This run uses the ASAP7 PDK with modified .lib files. The gates' delay, capacitance and power values were changed, so the results differ from those of the original ASAP7. The other PDK files (.lef, .gds, wire RC) are unchanged.

$ cat src/rtl/pingpong_feed_pkg.sv
// Shared types and constants for the ping-pong operand staging buffer.
package pingpong_feed_pkg;

  localparam int DATA_W = 8;

  typedef enum logic {
    BANK_EMPTY = 1'b0,
    BANK_FULL  = 1'b1
  } bank_state_t;

endpackage

$ cat src/rtl/pingpong_bank.sv
// One DEPTH x DATA_W flop bank: single write port, combinational read port.
module pingpong_bank
  import pingpong_feed_pkg::*;
#(
  parameter int DEPTH  = 8,
  parameter int ADDR_W = $clog2(DEPTH)
) (
  input  logic              clk,
  input  logic              reset,
  input  logic              we,
  input  logic [ADDR_W-1:0] waddr,
  input  logic [DATA_W-1:0] wdata,
  input  logic [ADDR_W-1:0] raddr,
  output logic [DATA_W-1:0] rdata
);

  logic [DATA_W-1:0] mem [DEPTH];

  // Storage is cleared on reset so a discarded tile can never reappear.
  always_ff @(posedge clk) begin
    if (reset) begin
      for (int i = 0; i < DEPTH; i++) begin
        mem[i] <= '0;
      end
    end else if (we) begin
      mem[waddr] <= wdata;
    end
  end

  assign rdata = mem[raddr];

endmodule

$ cat src/rtl/pingpong_feed.sv
// Ping-pong staging buffer feeding the 2:1 operand mux of the systolic array:
// one bank fills from the producer while the other drains toward the array.
module pingpong_feed
  import pingpong_feed_pkg::*;
#(
  parameter int DEPTH  = 8,
  parameter int ADDR_W = $clog2(DEPTH)
) (
  input  logic              clk,
  input  logic              reset,
  input  logic              wr_valid,
  output logic              wr_ready,
  input  logic [DATA_W-1:0] wr_data,
  input  logic              wr_last,
  input  logic              rd_ready,
  output logic              rd_valid,
  output logic              rd_last,
  output logic [DATA_W-1:0] dout_0,
  output logic [DATA_W-1:0] dout_1,
  output logic              sel
);

  localparam int CNT_W = ADDR_W + 1;

  // Handshake: a transfer fires on a cycle where valid and ready are both high.
  // Ready/valid depend only on registered state; the producer holds data and
  // last while valid is high and ready is low.

  bank_state_t       state_q [2];
  bank_state_t       state_d [2];
  logic [CNT_W-1:0]  cnt_q   [2];
  logic [CNT_W-1:0]  cnt_d   [2];
  logic              wr_bank_q, wr_bank_d;
  logic              rd_bank_q, rd_bank_d;
  logic [ADDR_W-1:0] wr_addr_q, wr_addr_d;
  logic [ADDR_W-1:0] rd_addr_q, rd_addr_d;

  logic              wr_fire, wr_close;
  logic              rd_fire, rd_done;
  logic [DATA_W-1:0] rdata [2];

  assign wr_fire  = wr_valid && wr_ready;
  assign wr_close = wr_fire && (wr_last || (wr_addr_q == ADDR_W'(DEPTH - 1)));
  assign rd_fire  = rd_valid && rd_ready;
  assign rd_done  = rd_fire && rd_last;

  always_ff @(posedge clk) begin
    if (reset) begin
      state_q[0] <= BANK_EMPTY;
      state_q[1] <= BANK_EMPTY;
      cnt_q[0]   <= '0;
      cnt_q[1]   <= '0;
      wr_bank_q  <= 1'b0;
      rd_bank_q  <= 1'b0;
      wr_addr_q  <= '0;
      rd_addr_q  <= '0;
    end else begin
      state_q    <= state_d;
      cnt_q      <= cnt_d;
      wr_bank_q  <= wr_bank_d;
      rd_bank_q  <= rd_bank_d;
      wr_addr_q  <= wr_addr_d;
      rd_addr_q  <= rd_addr_d;
    end
  end

  // Write and read fires always target opposite banks (EMPTY vs FULL), so
  // both updates below can apply in the same cycle without conflict.
  always_comb begin
    state_d   = state_q;
    cnt_d     = cnt_q;
    wr_bank_d = wr_bank_q;
    rd_bank_d = rd_bank_q;
    wr_addr_d = wr_addr_q;
    rd_addr_d = rd_addr_q;
    if (wr_fire) begin
      wr_addr_d = wr_addr_q + ADDR_W'(1);
      if (wr_close) begin
        state_d[wr_bank_q] = BANK_FULL;
        cnt_d[wr_bank_q]   = {1'b0, wr_addr_q} + CNT_W'(1);
        wr_addr_d          = '0;
        wr_bank_d          = ~wr_bank_q;
      end
    end
    if (rd_fire) begin
      rd_addr_d = rd_addr_q + ADDR_W'(1);
      if (rd_done) begin
        state_d[rd_bank_q] = BANK_EMPTY;
        rd_addr_d          = '0;
        rd_bank_d          = ~rd_bank_q;
      end
    end
  end

  always_comb begin
    wr_ready = (state_q[wr_bank_q] == BANK_EMPTY);
    rd_valid = (state_q[rd_bank_q] == BANK_FULL);
    rd_last  = rd_valid && ({1'b0, rd_addr_q} == (cnt_q[rd_bank_q] - CNT_W'(1)));
    sel      = rd_bank_q;
  end

  for (genvar b = 0; b < 2; b++) begin : g_bank
    pingpong_bank #(
      .DEPTH  (DEPTH),
      .ADDR_W (ADDR_W)
    ) u_bank (
      .clk   (clk),
      .reset (reset),
      .we    (wr_fire && (wr_bank_q == 1'(b))),
      .waddr (wr_addr_q),
      .wdata (wr_data),
      .raddr (rd_addr_q),
      .rdata (rdata[b])
    );
  end

  assign dout_0 = rdata[0];
  assign dout_1 = rdata[1];

endmodule
$ cat config.mk
export PLATFORM = asap7
export DESIGN_NAME = pingpong_feed
export DESIGN_NICKNAME = d
export VERILOG_FILES = /design/src/rtl/pingpong_feed_pkg.sv /design/src/rtl/pingpong_bank.sv /design/src/rtl/pingpong_feed.sv
export SDC_FILE = /design/constraint.sdc
export NUM_CORES = 1
export LEC_CHECK = 0
export ABC_AREA = 1
export ABC_CLOCK_PERIOD_IN_PS = 1940
export BUFFER_PORTS_ARGS = -buffer_cell BUFx2_ASAP7_75t_R
export CAP_MARGIN = 20
export CELL_PAD_IN_SITES_DETAIL_PLACEMENT = 1
export CELL_PAD_IN_SITES_GLOBAL_PLACEMENT = 1
export CORE_ASPECT_RATIO = 0.5
export CORE_MARGIN = 1
export CORE_UTILIZATION = 50
export CORNER = WC
export DETAILED_ROUTE_END_ITERATION = 7
export PLACE_DENSITY = 0.83
export SYNTH_ARGS = -nofsm -noshare
export SYNTH_HDL_FRONTEND = slang
export SYNTH_SLANG_ARGS = --single-unit
export WC_NLDM_LIB_FILES = /design/modified/asap7sc7p5t_AO_RVT_SS_nldm_211120.lib /design/modified/asap7sc7p5t_INVBUF_RVT_SS_nldm_220122.lib /design/modified/asap7sc7p5t_OA_RVT_SS_nldm_211120.lib /design/modified/asap7sc7p5t_SIMPLE_RVT_SS_nldm_211120.lib /design/modified/asap7sc7p5t_SEQ_RVT_SS_nldm_220123.lib
$ cat constraint.sdc
# times in ps, capacitances in fF
create_clock -name clk -period 1940 [get_ports clk]
set_input_delay 582 -clock clk [delete_from_list [all_inputs] [get_ports clk]]
set_output_delay 582 -clock clk [all_outputs]
set_load 2 [all_outputs]
$ cat asap7_excerpts/config.mk
# Excerpt of asap7/config.mk
# The design's config.mk overrides what is set with ?=.
export DONT_USE_CELLS          = *x1p*_ASAP7* *xp*_ASAP7*
export DONT_USE_CELLS          += SDF* ICG*
export MIN_ROUTING_LAYER       ?= M2
export MIN_CLK_ROUTING_LAYER   ?= M4
export MAX_ROUTING_LAYER       ?= M7
$ cat asap7_excerpts/tech.lef
# Excerpt of asap7/lef/asap7_tech_1x_201209.lef
LAYER M2
  TYPE ROUTING ;
  DIRECTION HORIZONTAL ;
  WIDTH 0.018 ;
  PITCH 0.045 0.036 ;
END M2
LAYER M3
  TYPE ROUTING ;
  DIRECTION VERTICAL ;
  PITCH 0.036 ;
  WIDTH 0.018 ;
END M3
LAYER M4
  TYPE ROUTING ;
  DIRECTION HORIZONTAL ;
  PITCH 0.048 ;
  WIDTH 0.024 ;
END M4
LAYER M5
  TYPE ROUTING ;
  DIRECTION VERTICAL ;
  PITCH 0.048 ;
  WIDTH 0.024 ;
END M5
LAYER M6
  TYPE ROUTING ;
  DIRECTION HORIZONTAL ;
  PITCH 0.064 ;
  WIDTH 0.032 ;
END M6
LAYER M7
  TYPE ROUTING ;
  DIRECTION VERTICAL ;
  PITCH 0.064 ;
  WIDTH 0.032 ;
  TYPE ROUTING ;
  DIRECTION VERTICAL ;
END M7
# Excerpt of asap7/lef/asap7sc7p5t_28_R_1x_220121a.lef
SITE asap7sc7p5t
  CLASS CORE ;
  SIZE 0.054 BY 0.270 ;
END asap7sc7p5t
$ cat asap7_excerpts/setRC.tcl
# Excerpt of asap7/setRC.tcl
# Resistance in kohm and capacitance in fF, per um of wire. Final timing uses extracted values instead.
set_layer_rc -layer M2 -resistance 4.62311E-02 -capacitance 1.84542E-01
set_layer_rc -layer M3 -resistance 3.63251E-02 -capacitance 1.53955E-01
set_layer_rc -layer M4 -resistance 2.03083E-02 -capacitance 1.89434E-01
set_layer_rc -layer M5 -resistance 1.93005E-02 -capacitance 1.71593E-01
set_layer_rc -layer M6 -resistance 1.18619E-02 -capacitance 1.76146E-01
set_layer_rc -layer M7 -resistance 1.25311E-02 -capacitance 1.47030E-01
set_wire_rc -signal -resistance 3.23151E-02 -capacitance 1.73323E-01
set_wire_rc -clock -resistance 5.13971E-02 -capacitance 1.44549E-01
$ cat asap7_excerpts/modified/cells.lib
/* Modified .lib (not the original ASAP7 values) */
/* An excerpt, not the whole library; the values are the modified ones that the flow read. It holds,
   for a selection of cell families, the type with the most total area after synthesis of the first
   run. It also covers part of the worst setup path after synthesis of the first run. Delay tables
   are given for some arcs of that path, cut to the rows and columns near its slews and loads. Where
   several tables fit an arc's edges, the slowest sets its delay; tables that set no delay on this
   path are left out. Further tables are examples, with their first few index points only. All files
   have the units and conditions of the first. Other cells, attributes and tables are omitted. */
/* /design/modified/asap7sc7p5t_AO_RVT_SS_nldm_211120.lib (modified) */
library (asap7sc7p5t_AO_RVT_SS_nldm_211120) {
  delay_model : table_lookup;
  capacitive_load_unit (1,ff);
  leakage_power_unit : "1pW";
  time_unit : "1ps";
  voltage_unit : "1V";
  nom_voltage : 0.63;
  lu_table_template (delay_template_7x7_x1) {
    variable_1 : input_net_transition;
    variable_2 : total_output_net_capacitance;
  }
  power_lut_template (power_template_7x7_x1) {
    variable_1 : input_transition_time;
    variable_2 : total_output_net_capacitance;
  }
  cell (AO21x1_ASAP7_75t_R) {
    area : 0.08748;
    leakage_power () {
      value : 2106.15;
    }
    pin (Y) {
      direction : output;
      function : "(A1 * A2) + (B)";
      internal_power () {
        related_pin : "B";
        when : "(!A1 * !A2)";
        rise_power (power_template_7x7_x1) {
          index_1 ("5, 10, 20");
          index_2 ("0.72, 1.44, 2.88");
          values ( \
            "0.075962, 0.0784539, 0.0803583", \
            "0.0737616, 0.07635, 0.0784343", \
            "0.069716, 0.0720062, 0.0745994" \
          );
        }
      }
    }
    pin (A1) {
      direction : input;
      capacitance : 0.483636;
      rise_capacitance : 0.483636;
      fall_capacitance : 0.476636;
    }
    pin (A2) {
      direction : input;
      capacitance : 0.496557;
      rise_capacitance : 0.496333;
      fall_capacitance : 0.496557;
    }
    pin (B) {
      direction : input;
      capacitance : 0.497393;
      rise_capacitance : 0.493821;
      fall_capacitance : 0.497393;
    }
  }
  cell (AOI21x1_ASAP7_75t_R) {
    area : 0.11664;
    pin (Y) {
      direction : output;
      function : "(!A1 * !B) + (!A2 * !B)";
      timing () {
        related_pin : "A2";
        timing_sense : negative_unate;
        timing_type : combinational;
        cell_rise (delay_template_7x7_x1) {
          index_1 ("40, 80, 160");
          index_2 ("2.88, 5.76");
          values ( \
            "49.7886, 73.9156", \
            "61.3074, 87.533", \
            "76.9188, 108.932" \
          );
        }
      }
    }
    pin (A1) {
      direction : input;
      capacitance : 0.967683;
      rise_capacitance : 0.959561;
      fall_capacitance : 0.967683;
    }
    pin (A2) {
      direction : input;
      capacitance : 0.832231;
      rise_capacitance : 0.832231;
      fall_capacitance : 0.830117;
    }
    pin (B) {
      direction : input;
      capacitance : 1.00237;
      rise_capacitance : 1.00237;
      fall_capacitance : 1.00039;
    }
  }
}
/* /design/modified/asap7sc7p5t_INVBUF_RVT_SS_nldm_220122.lib (modified) */
library (asap7sc7p5t_INVBUF_RVT_SS_nldm_211120) {
  lu_table_template (delay_template_7x7_x1) {
    variable_1 : input_net_transition;
    variable_2 : total_output_net_capacitance;
  }
  cell (BUFx12f_ASAP7_75t_R) {
    area : 0.26244;
    leakage_power () {
      value : 15502.1;
    }
    pin (Y) {
      direction : output;
      function : "A";
    }
    pin (A) {
      direction : input;
      capacitance : 1.84942;
      rise_capacitance : 1.84942;
      fall_capacitance : 1.8486;
    }
  }
  cell (BUFx6f_ASAP7_75t_R) {
    area : 0.1458;
    pin (Y) {
      direction : output;
      function : "A";
      timing () {
        related_pin : "A";
        timing_sense : positive_unate;
        timing_type : combinational;
        cell_fall (delay_template_7x7_x1) {
          index_1 ("20, 40");
          index_2 ("5.76, 11.52");
          values ( \
            "36.3775, 42.7571", \
            "44.1787, 50.5248" \
          );
        }
      }
    }
    pin (A) {
      direction : input;
      capacitance : 0.951354;
      rise_capacitance : 0.951354;
      fall_capacitance : 0.950317;
    }
  }
  cell (INVx1_ASAP7_75t_R) {
    area : 0.04374;
    leakage_power () {
      value : 1428.46;
    }
    pin (Y) {
      direction : output;
      function : "!A";
      timing () {
        related_pin : "A";
        timing_sense : negative_unate;
        timing_type : combinational;
        cell_rise (delay_template_7x7_x1) {
          index_1 ("5, 10, 20");
          index_2 ("0.72, 1.44");
          values ( \
            "17.9842, 26.4682", \
            "21.187, 29.7294", \
            "27.5301, 36.2521" \
          );
        }
      }
    }
    pin (A) {
      direction : input;
      capacitance : 0.613492;
      rise_capacitance : 0.613492;
      fall_capacitance : 0.612799;
    }
  }
}
/* /design/modified/asap7sc7p5t_OA_RVT_SS_nldm_211120.lib (modified) */
library (asap7sc7p5t_OA_RVT_SS_nldm_211120) {
  lu_table_template (delay_template_7x7_x1) {
    variable_1 : input_net_transition;
    variable_2 : total_output_net_capacitance;
  }
  power_lut_template (power_template_7x7_x1) {
    variable_1 : input_transition_time;
    variable_2 : total_output_net_capacitance;
  }
  cell (OAI21x1_ASAP7_75t_R) {
    area : 0.11664;
    leakage_power () {
      value : 2233.78;
    }
    pin (Y) {
      direction : output;
      function : "(!A1 * !A2) + (!B)";
      timing () {
        related_pin : "B";
        timing_sense : negative_unate;
        timing_type : combinational;
        when : "(!A1 * A2)";
        cell_fall (delay_template_7x7_x1) {
          index_1 ("20, 40, 80");
          index_2 ("2.88, 5.76");
          values ( \
            "27.3019, 40.6089", \
            "34.5639, 47.9624", \
            "45.898, 62.2795" \
          );
        }
      }
      internal_power () {
        related_pin : "B";
        when : "(!A1 * A2)";
        rise_power (power_template_7x7_x1) {
          index_1 ("5, 10, 20");
          index_2 ("0.72, 1.44");
          values ( \
            "0.226472, 0.229306", \
            "0.222447, 0.225274", \
            "0.217018, 0.220827" \
          );
        }
      }
    }
    pin (A1) {
      direction : input;
      capacitance : 1.20304;
      rise_capacitance : 1.20304;
      fall_capacitance : 1.19162;
    }
    pin (A2) {
      direction : input;
      capacitance : 1.02301;
      rise_capacitance : 1.02301;
      fall_capacitance : 1.02082;
    }
    pin (B) {
      direction : input;
      capacitance : 1.36605;
      rise_capacitance : 1.36497;
      fall_capacitance : 1.36605;
    }
  }
}
/* /design/modified/asap7sc7p5t_SIMPLE_RVT_SS_nldm_211120.lib (modified) */
library (asap7sc7p5t_SIMPLE_RVT_SS_nldm_211120) {
  lu_table_template (delay_template_7x7_x1) {
    variable_1 : input_net_transition;
    variable_2 : total_output_net_capacitance;
  }
  cell (AND2x2_ASAP7_75t_R) {
    area : 0.08748;
    pin (Y) {
      direction : output;
      function : "(A * B)";
      timing () {
        related_pin : "B";
        timing_sense : positive_unate;
        timing_type : combinational;
        cell_fall (delay_template_7x7_x1) {
          index_1 ("20, 40");
          index_2 ("1.44, 2.88");
          values ( \
            "51.2371, 58.3823", \
            "62.1829, 69.1972" \
          );
        }
      }
    }
    pin (A) {
      direction : input;
      capacitance : 0.460921;
      rise_capacitance : 0.460921;
      fall_capacitance : 0.450269;
    }
    pin (B) {
      direction : input;
      capacitance : 0.5051;
      rise_capacitance : 0.504585;
      fall_capacitance : 0.5051;
    }
  }
  cell (AND3x1_ASAP7_75t_R) {
    area : 0.08748;
    leakage_power () {
      value : 2714.04;
    }
    pin (Y) {
      direction : output;
      function : "(A * B * C)";
    }
    pin (A) {
      direction : input;
      capacitance : 0.565128;
      rise_capacitance : 0.563457;
      fall_capacitance : 0.565128;
    }
    pin (B) {
      direction : input;
      capacitance : 0.526467;
      rise_capacitance : 0.526467;
      fall_capacitance : 0.517044;
    }
    pin (C) {
      direction : input;
      capacitance : 0.525653;
      rise_capacitance : 0.525653;
      fall_capacitance : 0.514409;
    }
  }
  cell (NAND2x1_ASAP7_75t_R) {
    area : 0.08748;
    pin (Y) {
      direction : output;
      function : "(!A) + (!B)";
      timing () {
        related_pin : "A";
        timing_sense : negative_unate;
        timing_type : combinational;
        cell_rise (delay_template_7x7_x1) {
          index_1 ("20, 40, 80");
          index_2 ("0.72, 1.44, 2.88");
          values ( \
            "26.4189, 32.657, 44.8915", \
            "35.1615, 42.3058, 54.7526", \
            "47.475, 57.2259, 73.2203" \
          );
        }
      }
    }
    pin (A) {
      direction : input;
      capacitance : 1.05438;
      rise_capacitance : 1.05438;
      fall_capacitance : 1.01736;
    }
    pin (B) {
      direction : input;
      capacitance : 1.05387;
      rise_capacitance : 1.05376;
      fall_capacitance : 1.05387;
    }
  }
  cell (NAND3x1_ASAP7_75t_R) {
    area : 0.16038;
    leakage_power () {
      value : 2395.27;
    }
    pin (Y) {
      direction : output;
      function : "(!A) + (!B) + (!C)";
    }
    pin (A) {
      direction : input;
      capacitance : 1.37404;
      rise_capacitance : 1.37279;
      fall_capacitance : 1.37404;
    }
    pin (B) {
      direction : input;
      capacitance : 1.33507;
      rise_capacitance : 1.33507;
      fall_capacitance : 1.28508;
    }
    pin (C) {
      direction : input;
      capacitance : 1.27598;
      rise_capacitance : 1.27598;
      fall_capacitance : 1.2162;
    }
  }
  cell (NOR2x1_ASAP7_75t_R) {
    area : 0.08748;
    leakage_power () {
      value : 2069.37;
    }
    pin (Y) {
      direction : output;
      function : "(!A * !B)";
      timing () {
        related_pin : "A";
        timing_sense : negative_unate;
        timing_type : combinational;
        cell_rise (delay_template_7x7_x1) {
          index_1 ("40, 80, 160");
          index_2 ("0.72, 1.44");
          values ( \
            "22.9646, 28.7458", \
            "27.6619, 34.9976", \
            "32.4273, 42.2286" \
          );
        }
      }
    }
    pin (A) {
      direction : input;
      capacitance : 1.08124;
      rise_capacitance : 1.05006;
      fall_capacitance : 1.08124;
    }
    pin (B) {
      direction : input;
      capacitance : 1.099;
      rise_capacitance : 1.099;
      fall_capacitance : 1.09702;
    }
  }
  cell (XOR2x2_ASAP7_75t_R) {
    area : 0.16038;
    leakage_power () {
      value : 6484.31;
    }
    pin (Y) {
      direction : output;
      function : "(A * !B) + (!A * B)";
      timing () {
        related_pin : "A";
        timing_sense : positive_unate;
        timing_type : combinational;
        when : "!B";
        cell_rise (delay_template_7x7_x1) {
          index_1 ("5, 10");
          index_2 ("1.44, 2.88, 5.76");
          values ( \
            "46.9751, 55.6577, 70.6178", \
            "49.0464, 57.7104, 72.6599" \
          );
        }
      }
    }
    pin (A) {
      direction : input;
      capacitance : 0.771002;
      rise_capacitance : 0.712991;
      fall_capacitance : 0.771002;
    }
    pin (B) {
      direction : input;
      capacitance : 0.820052;
      rise_capacitance : 0.820052;
      fall_capacitance : 0.812768;
    }
  }
}
/* /design/modified/asap7sc7p5t_SEQ_RVT_SS_nldm_220123.lib (modified) */
library (asap7sc7p5t_SEQ_RVT_SS_nldm_220123) {
  lu_table_template (delay_template_7x7) {
    variable_1 : input_net_transition;
    variable_2 : total_output_net_capacitance;
  }
  power_lut_template (passive_power_template_7x1) {
    variable_1 : input_transition_time;
  }
  cell (DFFHQNx1_ASAP7_75t_R) {
    area : 0.2916;
    leakage_power () {
      value : 5005.7;
    }
    pin (QN) {
      direction : output;
      function : "IQN";
      timing () {
        related_pin : "CLK";
        timing_sense : non_unate;
        timing_type : rising_edge;
        cell_fall (delay_template_7x7) {
          index_1 ("5, 10");
          index_2 ("0.72, 1.44");
          values ( \
            "94.4523, 105.835", \
            "96.936, 108.312" \
          );
        }
      }
    }
    pin (CLK) {
      direction : input;
      capacitance : 0.500235;
      rise_capacitance : 0.500155;
      fall_capacitance : 0.500235;
      internal_power () {
        when : "(!D * !QN)";
        fall_power (passive_power_template_7x1) {
          index_1 ("5, 10, 20");
          values ( \
            "0.509971, 0.507595, 0.502965" \
          );
        }
      }
    }
    pin (D) {
      direction : input;
      capacitance : 0.587693;
      rise_capacitance : 0.587693;
      fall_capacitance : 0.580896;
    }
    ff (IQN,IQNN) {
      clocked_on : "CLK";
      next_state : "!D";
    }
  }
}
Results with the modified .lib:
* After elaboration in Yosys (flattened, before gate mapping) *
Memories as Yosys holds them, arrays and structs flattened. A register that Yosys moved wholly into a read port is not among the register bits.
Index checks and enable logic that the tools add are counted.

word-level totals
  logic and storage cells = 82
  output and inout port bits = 20
  register bits = 18
  memory bits (writable) = 128
  memories kept = 2

memory list
  name                  words  bits a word  read ports  clocked after Yosys merged registers in  write ports  RTL line             source
  g_bank[0].u_bank.mem  8      8            1           1                                        8            pingpong_bank.sv:17  logic [DATA_W-1:0] mem [DEPTH];
  g_bank[1].u_bank.mem  8      8            1           1                                        8            pingpong_bank.sv:17

operators by class
  $add $sub $neg = 4
  $lt $le $gt $ge = 4
  bitwise logic cells = 8
  multiplexer cells = 40
  reductions and logical operators = 14
  equality and inequality tests = 2

operators with widths
  operator                                                    count
  two-way mux 3 bit                                           8
  two-way mux 1 bit                                           18
  two-way mux 4 bit                                           4
  two-way mux 8 bit                                           2
  OR reduction 8 bit                                          2
  logical AND 1 bit                                           9
  bitwise mux 8 bit                                           1
  two-way mux 2 bit                                           4
  adder 3 x 1 -> 3 bit, second input constant                 2
  adder 3 x 1 -> 4 bit, second input constant                 1
  demux 4 bit (select 1 bit)                                  1
  equality test 3 x 4 -> 1 bit                                1
  greater-or-equal comparator 2 bit, second input constant    2
  less-than comparator 2 x 1 -> 1 bit, second input constant  2
  inverter 1 -> 2 bit                                         2
  AND reduction 2 bit                                         2
  subtractor 4 x 1 -> 4 bit, second input constant            1
  equality test 3 bit, second input constant                  1
  inverter 1 bit                                              3
  AND 2 bit                                                   1
  demux 1 bit (select 1 bit)                                  2
  inverter 2 bit                                              1
  OR 2 bit                                                    1
  logical OR 1 bit                                            1

* Longest topological paths before layout *
Gate-level depths: netlist of the first run.

  word-level depth = 12
  depth in mapped cells = 11
  depth with buffers taken out = 10

* Hierarchy *
Synthesis of the first run repeated with hierarchy kept, for this count alone.

unflattened totals
  cells, all modules = 957
  area total of the unflattened synthesis = 128.756 µm²

by module, submodules not included
  module         cells each  area an instance (µm²)  instances
  pingpong_bank  405         55.550                  2
  pingpong_feed  147         17.656                  1

* Least setup slack after synthesis of the first run *
No wires, ideal clock.

  path type = flip-flop to output port
  start point = register rd_bank_q (netlist: sel)
  end point = output rd_last
  path buffers = 2
  slack = 863.6 ps
  arrival = 494.4 ps
  stages on the path, launching flop included = 10
  path through = DFFHQNx1 -> BUFx10 -> BUFx6f -> NAND2x1 -> OAI21x1 -> AOI21x1 -> NOR3x1 -> NOR2x1 -> NOR2x1 -> AND2x2

on the way
  word-level cells in the longest chain between the ends = 7
  elaborated cells between the ends (all ways) = 10
  those cells by class = add/sub (1); eq/ne (1); mux (6); bitwise (1); reduce/logical (1)

ends and longest elaborated chain
  what                                                   RTL line                                  source
  start: declaration                                     pingpong_feed.sv:34                       logic rd_bank_q, rd_bank_d;
  start signal: assignment                               pingpong_feed.sv:61                       rd_bank_q <= rd_bank_d;
  inverter 1 -> 2 bit (not written as such) (*)          pingpong_feed.sv:97, pingpong_feed.sv:98
  two-way mux 4 bit (not written as such) (3 in series)  pingpong_feed.sv:98                       rd_last = rd_valid && ({1'b0, rd_addr_q} == (cnt_q[rd_bank_q] - CNT_W'(1)));
  subtractor 4 x 1 -> 4 bit                              pingpong_feed.sv:98
  equality test 3 x 4 -> 1 bit                           pingpong_feed.sv:98
  logical AND 1 bit (*)                                  pingpong_feed.sv:98
  end: declaration                                       pingpong_feed.sv:17                       output logic rd_last,

Every way passes the cells marked *; elsewhere a longest branch is shown, timed or not. The select of a mux whose other input is x is not followed.

* Cells and area after synthesis of the first run, for the excerpt's cell types *
cells by type
  library cell      count  area of all instances (µm²)
  DFFHQNx1          149    43.448
  OAI21x1           139    16.213
  AO21x1            180    15.746
  NAND3x1           95     15.236
  BUFx12f           14     3.674
  NAND2x1           30     2.624
  NOR2x1            30     2.624
  AOI21x1           11     1.283
  INVx1             22     0.962
  XOR2x2            4      0.642
  AND3x1            7      0.612
  BUFx6f            4      0.583
  AND2x2            5      0.437
  other types (15)  148    20.995
  all cells         838    125.082

* Cell delays on the worst setup path before layout of the first run *
No wires, ideal clock.

start of the path
  path type = flip-flop to output port
  clock arrival at the launching flip-flop = 0.0 ps

arcs
  library cell  arc        edges         input slew (ps)  load (fF)  arc delay (ps)
  DFFHQNx1      CLK to QN  rise to fall  0.0              0.95       95.7
  BUFx10        A to Y     fall to fall  46.2             12.32      58.9
  BUFx6f        A to Y     fall to fall  27.8             10.41      44.6
  NAND2x1       A to Y     fall to rise  28.0             1.36       35.8
  OAI21x1       B to Y     rise to fall  54.7             3.17       40.2
  AOI21x1       A2 to Y    fall to rise  52.3             3.19       56.0
  NOR3x1        C to Y     rise to fall  79.9             1.08       43.7
  NOR2x1        A to Y     fall to rise  41.6             1.05       25.8
  NOR2x1        A to Y     rise to fall  31.7             2.39       31.1
  AND2x2        B to Y     fall to fall  35.6             2.00       62.5

at the end point
  arrival = 494.4 ps
  data required time = 1358.0 ps
  slack = 863.6 ps

Results with the modified .lib:
==> metrics.csv, run 1 <==
stage,metric,value,unit
cells_and_area,layout_common_cells,"AO21x1 (180), DFFHQNx1 (146), OAI21x1 (139)",
grt,grt_first_pass_wirelength,3880,µm
placement,pre_cts_ws,591,ps
detailed_routing,post_drt_via_cell_ratio,8.33,
sta,min_period_over_period,0.752,
cells_and_area,layout_commonest_cell,AO21x1,
cells_and_area,fill_cells,1454,
sta,relSlewSlack,0.156,
cells_and_area,syn_to_final_growth,3.46,%
setup_path,crit_slowest_cell,DFFHQNx3,
setup_path,cp_top_family,buffers and inverters,
synthesis,synth_nets,851,
cells_and_area,drive_gt1_frac,0.205,
sta,setup_ws,481,ps
synthesis,synth_area_leaders,"DFFHQNx1 (35%), OAI21x1 (13%), AO21x1 (13%)",
clocking,clk_pin_slew_worst_paths,22,ps
setup_path,arrival,877,ps
grt,grt_max_degree,47,
detailed_routing,dr_wl_m4,183,µm
floorplan,core-area,247,µm²
setup_path,cp_cell_sequence,INVx4 > BUFx3 > AO21x1 > AO21x1 > NAND2x1 > BUFx2,
setup_path,r2r_slack,1042,ps
synthesis,synth-async-reset-ratio,0,
pwr,pwr-share-seq,0.382,
detailed_routing,vias,7601,
pwr,p_leak,2370,nW
detailed_routing,wl_m2,996,µm
clocking,cts-root-buf,BUFx8,
clocking,cts.sinks,149,
synthesis,synth_comb_area_leader,compound AO/OA/AOI/OAI gates,
floorplan,io_pins,33,
pwr,switching_share,0.226,
sta,final-setup-viol-count,0,
detailed_routing,dr_wl_m3,1250,µm
clocking,cts_max_level,4,
floorplan,fp.dieW,24.4,µm
synthesis,synth_area_leader_cell,DFFHQNx1,
detailed_routing,wirelength,2460,µm
placement,io_buffers,32,
synthesis,synth_seq_area_share,0.347,
grt,grt_pass1_vias,7371,
clocking,insertion_delay,122,ps
detailed_routing,drt_pass1_iterations,4,
pwr,p_comb_frac,0.115,
floorplan,die_height,13.2,µm
clocking,cts_resized,0,
job,cap_violations,0,
synthesis,synth-xor-area-share,0.00513,
pwr,clockPowerShare,0.503,
synthesis,synth_top_area_frac,0.347,
clocking,cts_setup_buffers,0,
setup_path,start_kind,flop,
cells_and_area,nets,832,
setup_path,critical_path.max_stage_delay,237,ps
floorplan,dieArea,321,µm²
synthesis,yosys.area_share.simple,0.265,
pwr,ir_drop,0.985,mV
synthesis,yosys_warnings,1,
setup_path,critPathRequiredTime,1358,ps
sta,worst_pin_slew,270,ps
synthesis,synth_compound_area_frac,0.284,
setup_path,path_class,reg -> out,
synthesis,synth-main-ff-cell,DFFHQNx1,
grt,grtUsageTotal,0.0961,
clocking,cts_buffer_depth,2,
setup_path,critPathBufInv,3,
synthesis,ys_ff_latch,149,
floorplan,fp-row-count,41,
synthesis,syn_avg_cell_area,0.149,µm²
sta,hold_viol,0,
grt,grt_overflow,0,
worst_hold_path,min_path_type,reg -> reg,
placement,gp_congestion,0.539,
pwr,p_switching,0.0000508,W
cells_and_area,diodes,0,
cells_and_area,fin_util,0.524,
setup_path,critPathCaptureType,output port,
synthesis,syn_inst,838,
setup_path,cp.depth,6,
sta,fin_worst_skew,8.38,ps
pwr,intPower,0.000172,W
outcome,status,"complete, no violations",
floorplan,start_util,0.507,
placement,hpwl,1610,µm
sta,maxSlewViolCount,0,
synthesis,ys_types,28,
pwr,p_per_area,1740,nW/µm²
clocking,numCtsBuffers,17,
detailed_routing,ant_nets,0,
clocking,cts_tree,done,
setup_path,timing.critical_path.mode_cell,AO21x1,
detailed_routing,wire_per_inst,2.70,µm
sta,fin_setup_tns,0,ps
synthesis,synth_fa_ha_area_frac,0,
worst_hold_path,whs_path_depth,1,
clocking,hold_buffers,0,
detailed_routing,drc,0,
synthesis,synth_area,125,µm²
detailed_routing,drt_iter0_markers,105,
setup_path,ff2ff_path_depth,8,
setup_path,crit_fanout,33,
sta,clock.fmax,685,MHz
sta,rsz0062_at_grt,false,
sta,period_needed,1459,ps
==> power by group through the flow <==
stage | clock network, W | registers [W] | logic, W
6_report | 0.000113 | 0.0000860 | 0.0000258
4_1_cts | 0.000113 | 0.0000860 | 0.0000259
3_3_place_gp | 0 | 0.0000886 | 0.0000255
5_1_grt | 0.000116 | 0.0000860 | 0.0000268
3_5_place_dp | 0 | 0.0000886 | 0.0000258
2_1_floorplan | 0 | 0.0000881 | 0.0000262
==> layer usage <==
| layer | global-route usage | share of wire |
|---|---|---|
| M2 | 0.228 | 0.40 |
| M3 | 0.197 | 0.51 |
| M4 | 0.0247 | 0.074 |
| M5 | 0.0171 | 0.015 |
| M6 | 0 | 0 |
| M7 | 0 | 0 |
==> registers in the layout, indices dropped and copies added, names as in the netlist, named ones only <==
signal and count:
cnt_q 8, wr_bank_q 1, sel 1, wr_addr_q 3, g_bank.u_bank.mem 128, state_q 2
rd_addr_q 3
==> cell families (layout without fill, tap and decap cells) <==
| group | Yosys count | count (layout) |
|---|---|---|
| AOI/OAI and AO/OA | 352 | 352 |
| xor gates and xnor gates | 4 | 4 |
| buffers and inverters | 121 | 114 |
| DFF | 149 | 149 |
| and+or+nand+nor | 212 | 212 |
==> final timing paths <==
kind                           endpoint                        from
max                           dout_0[4]                        flop
min          g_bank[0].u_bank.mem[7][1]  g_bank[0].u_bank.mem[7][1]
max reg2reg  g_bank[0].u_bank.mem[6][3]                   wr_bank_q
min reg2reg  g_bank[0].u_bank.mem[7][1]  g_bank[0].u_bank.mem[7][1]
==> Yosys cell counts, types with 7 or more instances <==
master	number
NAND2x1	30
DFFHQNx1	149
NOR2x1	30
AND3x1	7
AOI21x1	11
BUFx2	33
AO21x1	180
BUFx12f	14
BUFx5	12
INVx1	22
NAND3x1	95
BUFx3	26
OAI21x1	139
NAND3x2	34
OA21x2	19
==> cell type report <==
| class | instances | area [µm²] | share of cell area |
|---|---|---|---|
| Clock buffer | 26 | 7.64 | 0.0590 |
| Clock inverter | 5 | 0.423 | 0.00327 |
| Inverter | 27 | 1.49 | 0.0115 |
| Multi-Input combinational cell | 568 | 69.3 | 0.535 |
| Sequential cell | 149 | 43.5 | 0.336 |
| Tap cell | 82 | 2.39 | 0.0185 |
| Timing Repair Buffer | 56 | 4.67 | 0.0361 |
==> metrics by stage <==
stage | hold WS [ps] | cell area [µm²] | total power (W) | cells
finish | 105 | 129 | 0.000225 | 913
global placement | 104 | 121 | 0.000114 | 882
floorplan | 99.6 | 125 | 0.000114 | 838
CTS | 106 | 129 | 0.000225 | 913
global route | 107 | 129 | 0.000229 | 913
detailed placement | 105 | 121 | 0.000114 | 882
Note: power is estimated with default switching activity, not from simulation.
==> run 2: changes to the inputs <==
Settings changed: ABC_CLOCK_PERIOD_IN_PS 1940 to 1301, CORE_UTILIZATION 50 to 47, PLACE_DENSITY 0.83 to 0.82.
Clock period 1940 ps to 1301 ps, I/O delays scaled along.
Results with the modified .lib:
==> metrics.csv, run 2 (synthesis gave the netlist of run 1 again) <==
stage,metric,value,unit,change
outcome,status,"complete, no violations",,
cells_and_area,layout_common_cells,"AO21x1 (180), DFFHQNx1 (146), OAI21x1 (139)",,
setup_path,arrival,771,ps,-106 ps
floorplan,core-area,261,µm²,+5.7%
clocking,clk_pin_slew_worst_paths,23,ps,about the same
cells_and_area,diodes,0,,unchanged
floorplan,die_height,13.5,µm,+2.7%
setup_path,critPathRequiredTime,911,ps,-447 ps
detailed_routing,wire_per_inst,2.69,µm,-0.36%
grt,grt_pass1_vias,7298,,-0.99%
cells_and_area,layout_commonest_cell,AO21x1,,
sta,fin_worst_skew,9.74,ps,+1.36 ps
clocking,hold_buffers,0,,unchanged
detailed_routing,drc,0,,unchanged
clocking,cts_max_level,4,,unchanged
floorplan,dieArea,339,µm²,+5.6%
grt,grtUsagem2,0.222,,-0.00650
sta,relSlewSlack,0.0934,,-0.0625
pwr,p_per_area,2480,nW/µm²,+43%
grt,grt_max_degree,65,,+38%
sta,fin_setup_tns,0,ps,unchanged
setup_path,timing.rr.start,wr_addr_q[2],,
clocking,cts_buffer_depth,2,,unchanged
cells_and_area,drive_gt1_frac,0.209,,+0.00476
cells_and_area,final_area,129,µm²,about the same
cells_and_area,largest_register_ffs,128,,unchanged
sta,min_period_over_period,0.893,,
pwr,ir_drop,1.27,mV,+29%
detailed_routing,wirelength,2470,µm,+0.41%
grt,grt_util_m3,0.188,,-0.00902
cells_and_area,syn_to_final_growth,3.40,%,about the same
sta,final-setup-viol-count,0,,unchanged
sta,hold_viol,0,,unchanged
grt,m4_usage,0.0217,,-0.00303
clocking,insertion_delay,123,ps,about the same
cells_and_area,fin_util,0.496,,-0.0284
detailed_routing,ant_nets,0,,unchanged
job,cap_violations,0,,unchanged
sta,worst_pin_slew,290,ps,+20.0 ps
setup_path,critPathCaptureType,output port,,
grt,grt_first_pass_wirelength,3900,µm,+0.39%
grt,grt_overflow,0,,unchanged
floorplan,start_util,0.479,,-0.0272
detailed_routing,vias,7518,,-1.1%
placement,placed_area,122,µm²,+0.25%
setup_path,crit_fanout,12,,-64%
grt,grtUsageTotal,0.0929,,-0.00322
setup_path,r2r_end,g_bank[1].u_bank.mem[6][7],,
clocking,numCtsBuffers,17,,unchanged
clocking,cts-root-buf,BUFx8,,
grt,busiest_layer,M2,,
setup_path,path_class,reg -> out,,
placement,io_buffers,32,,unchanged
cells_and_area,reg_top3,"g_bank.u_bank.mem x128, cnt_q x8",,
detailed_routing,drt_iter0_markers,157,,+50%
floorplan,io_pins,33,,unchanged
sta,clock.fmax,861,MHz,
detailed_routing,drt_pass1_iterations,4,,unchanged
pwr,p_leak,2370,nW,-0.32%
setup_path,start_kind,flop,,
floorplan,fp.dieW,25.1,µm,+2.9%
worst_hold_path,min_path_type,reg -> reg,,
sta,rsz0062_at_grt,false,,
floorplan,fp-row-count,42,,+2.4%
sta,period_needed,1161,ps,
clocking,cts.sinks,149,,unchanged
cells_and_area,nets,836,,+0.48%
worst_hold_path,hp-start,g_bank[0].u_bank.mem[2][4],,
sta,maxSlewViolCount,0,,unchanged
placement,hpwl,1600,µm,-0.45%
clocking,cts_setup_buffers,0,,unchanged
cells_and_area,top_register,g_bank.u_bank.mem,,
worst_hold_path,whs_path_depth,1,,unchanged
placement,gp_congestion,0.542,,+0.50%
clocking,cts_tree,done,,
setup_path,ff2ff_path_depth,5,,-3
detailed_routing,post_drt_via_cell_ratio,8.17,,-1.8%
setup_path,r2r_slack,469,ps,-572 ps
worst_hold_path,hold_end,g_bank[0].u_bank.mem[2][4],,
clocking,cts_resized,0,,unchanged
-- run 2: changes by cell type in the layout (fill, tap and decap cells not counted), sizes merged --
cell / change
BUF: +1
INV: +3
CKINVDC: +1
-- run 2: layer usage --
metal / routed length, µm / part of all wire
M2: 1030 / 0.42
M3: 1230 / 0.50
M4: 161 / 0.065
M5: 48 / 0.019
M6: 0 / 0
M7: 0 / 0
-- run 2: final cells by class --
type | count | area, µm²
Timing Repair Buffer | 60 | 4.90
Fill cell | 1533 | 132
Clock buffer | 23 | 6.65
Sequential cell | 149 | 43.5
Inverter | 27 | 1.50
Tap cell | 84 | 2.45
Clock inverter | 9 | 1.04
Multi-Input combinational cell | 568 | 69.3
-- run 2: worst max path at each step --
stage,startpoint,to,cells past startpoint
floorplan,sel,rd_last,9
global placement,sel,rd_last,9
detailed placement,sel,rd_last,9
CTS,sel,rd_last,9
global route,sel,rd_last,9
finish,sel,rd_last,9
-- run 2: metrics by stage --
step | total power (W) | worst slack [ps] | hold slack, ps | std cells
floorplan | 0.000169 | 416 | 99.6 | 838
global placement | 0.000169 | 279 | 103 | 888
detailed placement | 0.000170 | 271 | 105 | 888
CTS | 0.000322 | 134 | 105 | 920
global route | 0.000328 | 105 | 106 | 920
finish | 0.000321 | 140 | 104 | 920
-- run 2: where the power goes --
group | internal (W) | total [W] | switching, W | leakage, nW
clock network | 0.000105 | 0.000156 | 0.0000505 | 226
registers | 0.000125 | 0.000128 | 0.00000232 | 604
logic | 0.0000109 | 0.0000378 | 0.0000253 | 1540
total | 0.000241 | 0.000321 | 0.0000782 | 2370
-- run 2: worst max-delay path, stage by stage, from the launching register on --
cell and delay [ps]:
DFFHQNx2 208, BUFx3 85, NOR2x1 45, NOR2x1 48
NOR3x1 57, NOR2x1 44, OAI21x1 29, NOR2x1 33
AND2x2 57, BUFx2 39
